===== config.mk =====
export PLATFORM = asap7
export DESIGN_NAME = receiver_axis
export DESIGN_NICKNAME = d
export VERILOG_FILES = /design/src/rtl/receiver_axis.sv
export SDC_FILE = /design/constraint.sdc
export NUM_CORES = 1
export LEC_CHECK = 0
export ABC_AREA = 1
export BUFFER_PORTS_ARGS = -buffer_cell BUFx4_ASAP7_75t_R
export CAP_MARGIN = 20
export CORE_MARGIN = 1.5
export CORE_UTILIZATION = 37
export CORNER = TC
export DETAILED_ROUTE_END_ITERATION = 10
export PLACE_DENSITY = 0.59
export SLEW_MARGIN = 20
export SYNTH_ARGS = -nofsm -noshare
export SYNTH_HDL_FRONTEND = slang
export SYNTH_SLANG_ARGS = --single-unit

===== constraint.sdc =====
# times in ps, capacitances in fF
create_clock -name clk -period 275 [get_ports clk]
set_clock_uncertainty 10 [all_clocks]
set_input_delay 13.75 -clock clk [delete_from_list [all_inputs] [get_ports clk]]
set_output_delay 13.75 -clock clk [all_outputs]
set_load 1 [all_outputs]

===== src/rtl/receiver_axis.sv =====
// UART receiver (start, WORD_WIDTH data bits LSB first, one stop bit)
// with an AXI4-Stream master output and one-cycle error pulses.
//
// Ports:
//   clk, rst          - system clock, synchronous active-high reset
//   din               - asynchronous serial line, idle high
//   dout_axis_tdata   - received word
//   dout_axis_tvalid  - word available (registered)
//   dout_axis_tready  - consumer accepts the word
//   frame_error       - pulse when the stop bit is sampled low
//   overrun           - pulse when a good word is dropped (output busy)
module receiver_axis #(
    parameter logic [31:0] CLOCK_FREQUENCY = 32'd100_000_000,
    parameter logic [31:0] BAUD_RATE       = 32'd115200,
    parameter logic [31:0] WORD_WIDTH      = 32'd8
) (
    input  logic                  clk,
    input  logic                  rst,
    input  logic                  din,
    output logic [WORD_WIDTH-1:0] dout_axis_tdata,
    output logic                  dout_axis_tvalid,
    input  logic                  dout_axis_tready,
    output logic                  frame_error,
    output logic                  overrun
);

    localparam int unsigned CPB  = CLOCK_FREQUENCY / BAUD_RATE;
    localparam int unsigned HALF = CPB / 2;
    localparam int unsigned CW   = (CPB > 1) ? $clog2(CPB) : 1;
    localparam int unsigned IW   = (WORD_WIDTH > 1) ? $clog2(WORD_WIDTH) : 1;

    localparam logic [CW-1:0] CNT_LAST = CW'(CPB - 1);
    localparam logic [CW-1:0] CNT_MID  = CW'(HALF - 1);
    localparam logic [IW-1:0] IDX_LAST = IW'(WORD_WIDTH - 1);
    localparam logic [CW-1:0] CNT_ONE  = CW'(1);
    localparam logic [IW-1:0] IDX_ONE  = IW'(1);

    typedef enum logic [2:0] {
        S_IDLE,
        S_START,
        S_DATA,
        S_STOP,
        S_BREAK
    } state_t;

    state_t                state_q;
    logic [1:0]            sync_q;
    logic [CW-1:0]         cnt_q;
    logic [IW-1:0]         idx_q;
    logic [WORD_WIDTH-1:0] shreg_q;
    logic [WORD_WIDTH-1:0] tdata_q;
    logic                  tvalid_q;
    logic                  ferr_q;
    logic                  ovr_q;
    logic                  din_s;
    logic                  out_free;

    // sync_q[0] is the first flop, sync_q[1] the synchronized line.
    assign din_s = sync_q[1];

    // A word may load when the slot is empty or drains this same cycle.
    assign out_free = !tvalid_q || dout_axis_tready;

    always_ff @(posedge clk) begin
        if (rst) begin
            sync_q   <= 2'b11;
            state_q  <= S_IDLE;
            cnt_q    <= '0;
            idx_q    <= '0;
            shreg_q  <= '0;
            tdata_q  <= '0;
            tvalid_q <= 1'b0;
            ferr_q   <= 1'b0;
            ovr_q    <= 1'b0;
        end else begin
            sync_q <= {sync_q[0], din};
            ferr_q <= 1'b0;
            ovr_q  <= 1'b0;

            // A load in STOP below overrides this clear.
            if (tvalid_q && dout_axis_tready) begin
                tvalid_q <= 1'b0;
            end

            unique case (state_q)
                S_IDLE: begin
                    if (!din_s) begin
                        state_q <= S_START;
                        cnt_q   <= '0;
                    end
                end
                S_START: begin
                    if (cnt_q == CNT_MID) begin
                        cnt_q   <= '0;
                        idx_q   <= '0;
                        state_q <= din_s ? S_IDLE : S_DATA;
                    end else begin
                        cnt_q <= cnt_q + CNT_ONE;
                    end
                end
                S_DATA: begin
                    if (cnt_q == CNT_LAST) begin
                        cnt_q          <= '0;
                        shreg_q[idx_q] <= din_s;
                        if (idx_q == IDX_LAST) begin
                            state_q <= S_STOP;
                        end else begin
                            idx_q <= idx_q + IDX_ONE;
                        end
                    end else begin
                        cnt_q <= cnt_q + CNT_ONE;
                    end
                end
                S_STOP: begin
                    // Leaving mid stop bit lets a back-to-back start
                    // bit be seen from its first cycle.
                    if (cnt_q == CNT_LAST) begin
                        cnt_q <= '0;
                        if (!din_s) begin
                            ferr_q  <= 1'b1;
                            state_q <= S_BREAK;
                        end else begin
                            state_q <= S_IDLE;
                            if (out_free) begin
                                tdata_q  <= shreg_q;
                                tvalid_q <= 1'b1;
                            end else begin
                                ovr_q <= 1'b1;
                            end
                        end
                    end else begin
                        cnt_q <= cnt_q + CNT_ONE;
                    end
                end
                S_BREAK: begin
                    // A held-low line must rise before a new frame.
                    if (din_s) begin
                        state_q <= S_IDLE;
                    end
                end
                default: state_q <= S_IDLE;
            endcase
        end
    end

    assign dout_axis_tdata  = tdata_q;
    assign dout_axis_tvalid = tvalid_q;
    assign frame_error      = ferr_q;
    assign overrun          = ovr_q;

endmodule


==> flow_summary.ini <==
[place]
pre_cts_slack_ps = 5.66
hpwl_um = 367
io_buffers = 14
globalplace.congestion = 0.525

[grt]
grt-ovfl-total = 0
grt_pass1_vias = 1942
grt_first_pass_wirelength_um = 827
track_usage = 0.0411
grt_max_degree = 20

[floorplan]
ios = 15
die_h_um = 12.3
coreArea_um2 = 82.3
rows = 33
dieArea_um2 = 151
initial_core_util = 0.387
die_x_um = 12.3

[detailed_routing]
drt-initial-drc-count = 21
first_pass_iters = 2
drt-m2-wl_um = 194
drc = 0
m4_length_um = 29
route.m3.wl_um = 234
vias_per_cell = 5.26
routed-via-count = 1899
ant_nets = 0
finalWirelength_um = 469
wl_per_cell_um = 1.30

[clock_tree]
clockBufferDepth = 2
clk_pin_slew_ps = 38
clock_latency_ps = 54
htree_num_levels = 2
cts_tree = done
clock-root-buffer = BUFx2
cts_buffers = 5
cts.sinks = 37

[logic_synthesis]
synth_top_area_share = 0.339
syn_area_um2 = 31.8
synthesis.nets = 251
synth_area_per_cell_um2 = 0.129
synth_cell_types = 27
synth_seq_cells = 37
ys_seq_area_frac = 0.339
netlist_instances = 247
synth_area_leaders = DFFHQNx1, OAI21x1, NOR2x2
yosysWarnings = 1
synth_top_cell_by_area = DFFHQNx1

[worst_hold_path]
hold_depth = 4
hold_class = input port to flip-flop

[power_and_ir_drop]
powerDensity_nw_per_um2 = 9000
power_leakage_nw = 36.6
ir_worst_vdd_v = 0.00262

[setup_path]
cp_max_fo = 4
reg2regPathDepth = 7
path_class = flip-flop to flip-flop
arrival_ps = 296
critPathLaunchType = flip-flop
critPathRequiredTime_ps = 309
worstSetupEndpointType = flip-flop

[status]
outcome = finished, final reports clean

[cells_and_area]
seq_area_um2 = 10.8
antenna-diode-count = 0
fill_cells = 441
multi_input_area_um2 = 18.6
syn_to_final_growth_pct = 19.6
drive_gt1_frac = 0.380
final_nets = 298

[timing]
timing.final.ws_setup_ps = 13.3
timing.fmax_mhz = 3820
final-setup-viol-count = 0
slew_viol_final = 0
tightest_slew_ps = 66.4
fin_tns_setup_ps = 0
fin_crit_ps = 262
final_hold_viol_count = 0
rsz0062_at_grt = no
post-route-period-util = 0.952
max_slew_margin = 0.793

[run]
max-cap-violations = 0
[cells by family (layout without fill, tap and decap cells)]
family | Yosys count | in the layout | synth area share
AO/OA/AOI/OAI | 42 | 42 | 0.147
XOR/XNOR | 4 | 4 | 0.0201
buffers and inverters | 47 | 94 | 0.0810
flip-flops | 37 | 37 | 0.339
AND/OR/NAND/NOR | 117 | 118 | 0.413
[registers in the layout, indices dropped and copies added (netlist names)]
name	cells
cnt_q	10
dout_axis_tdata	8
shreg_q	8
idx_q	3
state_q	3
sync_q	2
dout_axis_tvalid	1
frame_error	1
overrun	1
[power breakdown]
group / internal [mW] / switching, mW / leakage [nW]
combinational: 0.0330 / 0.0448 / 27.7
sequential: 0.165 / 0.00474 / 8.11
clock: 0.0368 / 0.0577 / 0.801
total: 0.235 / 0.107 / 36.6
[metal layers]
metal / track usage / up-vias / share of wire
M7: 0 / - / 0
M5: 0.0103 / 0 / 0.023
M2: 0.0899 / 990 / 0.41
M3: 0.0840 / 37 / 0.50
M1: - / 862 / -
M4: 0.0148 / 10 / 0.062
M6: 0 / 0 / 0
[layout make-up]
class / instances / share of cell area
inverter: 41 / 0.0490
clock buffer: 6 / 0.0149
clock inverter: 2 / 0.00383
timing repair buffer: 45 / 0.109
sequential: 37 / 0.283
multi-input combinational: 164 / 0.489
tap: 66 / 0.0506
[through the flow]
stage / std cells / instance area (um2) / hold WS [ps] / utilization / power [mW]
global placement: 344 / 36.6 / 32.3 / 0.445 / 0.253
detailed placement: 344 / 36.6 / 32.1 / 0.445 / 0.253
global route: 361 / 38.1 / 6.94 / 0.463 / 0.353
CTS: 359 / 37.8 / 7.40 / 0.460 / 0.343
floorplan: 247 / 31.8 / 13.9 / - / 0.237
finish: 361 / 38.1 / 9.19 / 0.463 / 0.343
[cells in the mapped netlist]
cell and number:
XOR2x2 3, INVx4 1, BUFx2 2, NOR2x1 24
BUFx12f 1, AO21x1 7, AOI21x1 10, NAND2x1 16
NOR2x2 15, BUFx3 2, AND4x1 2, AND4x2 1
NAND2x2 2, DFFHQNx1 37, OR2x2 2, AND2x4 3
NAND3x2 3, INVx1 39, INVx2 1, AND3x1 11
OA21x2 2, XNOR2x2 1, OAI21x1 23, AND2x2 23
NOR3x1 4, BUFx6f 1, NAND3x1 11
[cell usage in the layout (no fill, tap or decap)]
master / synthesis / routed
BUFx2: 2 / 12
INVx2: 1 / 2
OAI21x1: 23 / 23
XOR2x2: 3 / 3
OR2x2: 2 / 2
NAND2x2: 2 / 3
DFFHQNx1: 37 / 37
AND3x1: 11 / 11
NOR3x1: 4 / 4
BUFx4: 0 / 14
NAND3x2: 3 / 3
AND4x1: 2 / 2
BUFx3: 2 / 22
AO21x1: 7 / 7
INVx3: 0 / 2
XNOR2x2: 1 / 1
INVx4: 1 / 1
OA21x2: 2 / 2
AND4x2: 1 / 1
NAND3x1: 11 / 11
AOI21x1: 10 / 10
NOR2x2: 15 / 15
AND2x4: 3 / 3
NAND2x1: 16 / 16
BUFx10: 0 / 1
INVx1: 39 / 38
AND2x2: 23 / 23
BUFx6f: 1 / 2
NOR2x1: 24 / 24
[worst paths after layout]
path / from / end / slack [ps]
worst max register to register: cnt_q[1] / cnt_q[7] / 13
worst min-delay path: din / sync_q[0] / 9
worst max-delay path: cnt_q[1] / cnt_q[7] / 13
worst min register to register: sync_q[0] / sync_q[1] / 35
[critical path, cell delays in order (launching register included)]
cell      delay (ps)
DFFHQNx1          71
NOR2x2            22
BUFx3             25
AND3x1            40
NAND3x2           20
NOR2x1            20
XOR2x2            33
NOR2x2             9
[what timing repair did]
item	4_1_cts	5_1_grt
endpoints found under the setup margin	0	10
hold buffers	7	0
hold endpoints to repair	9	0
setup buffers	0	1
gates resized for setup	0	2
No activity file was read; power rests on OpenSTA's default activity.
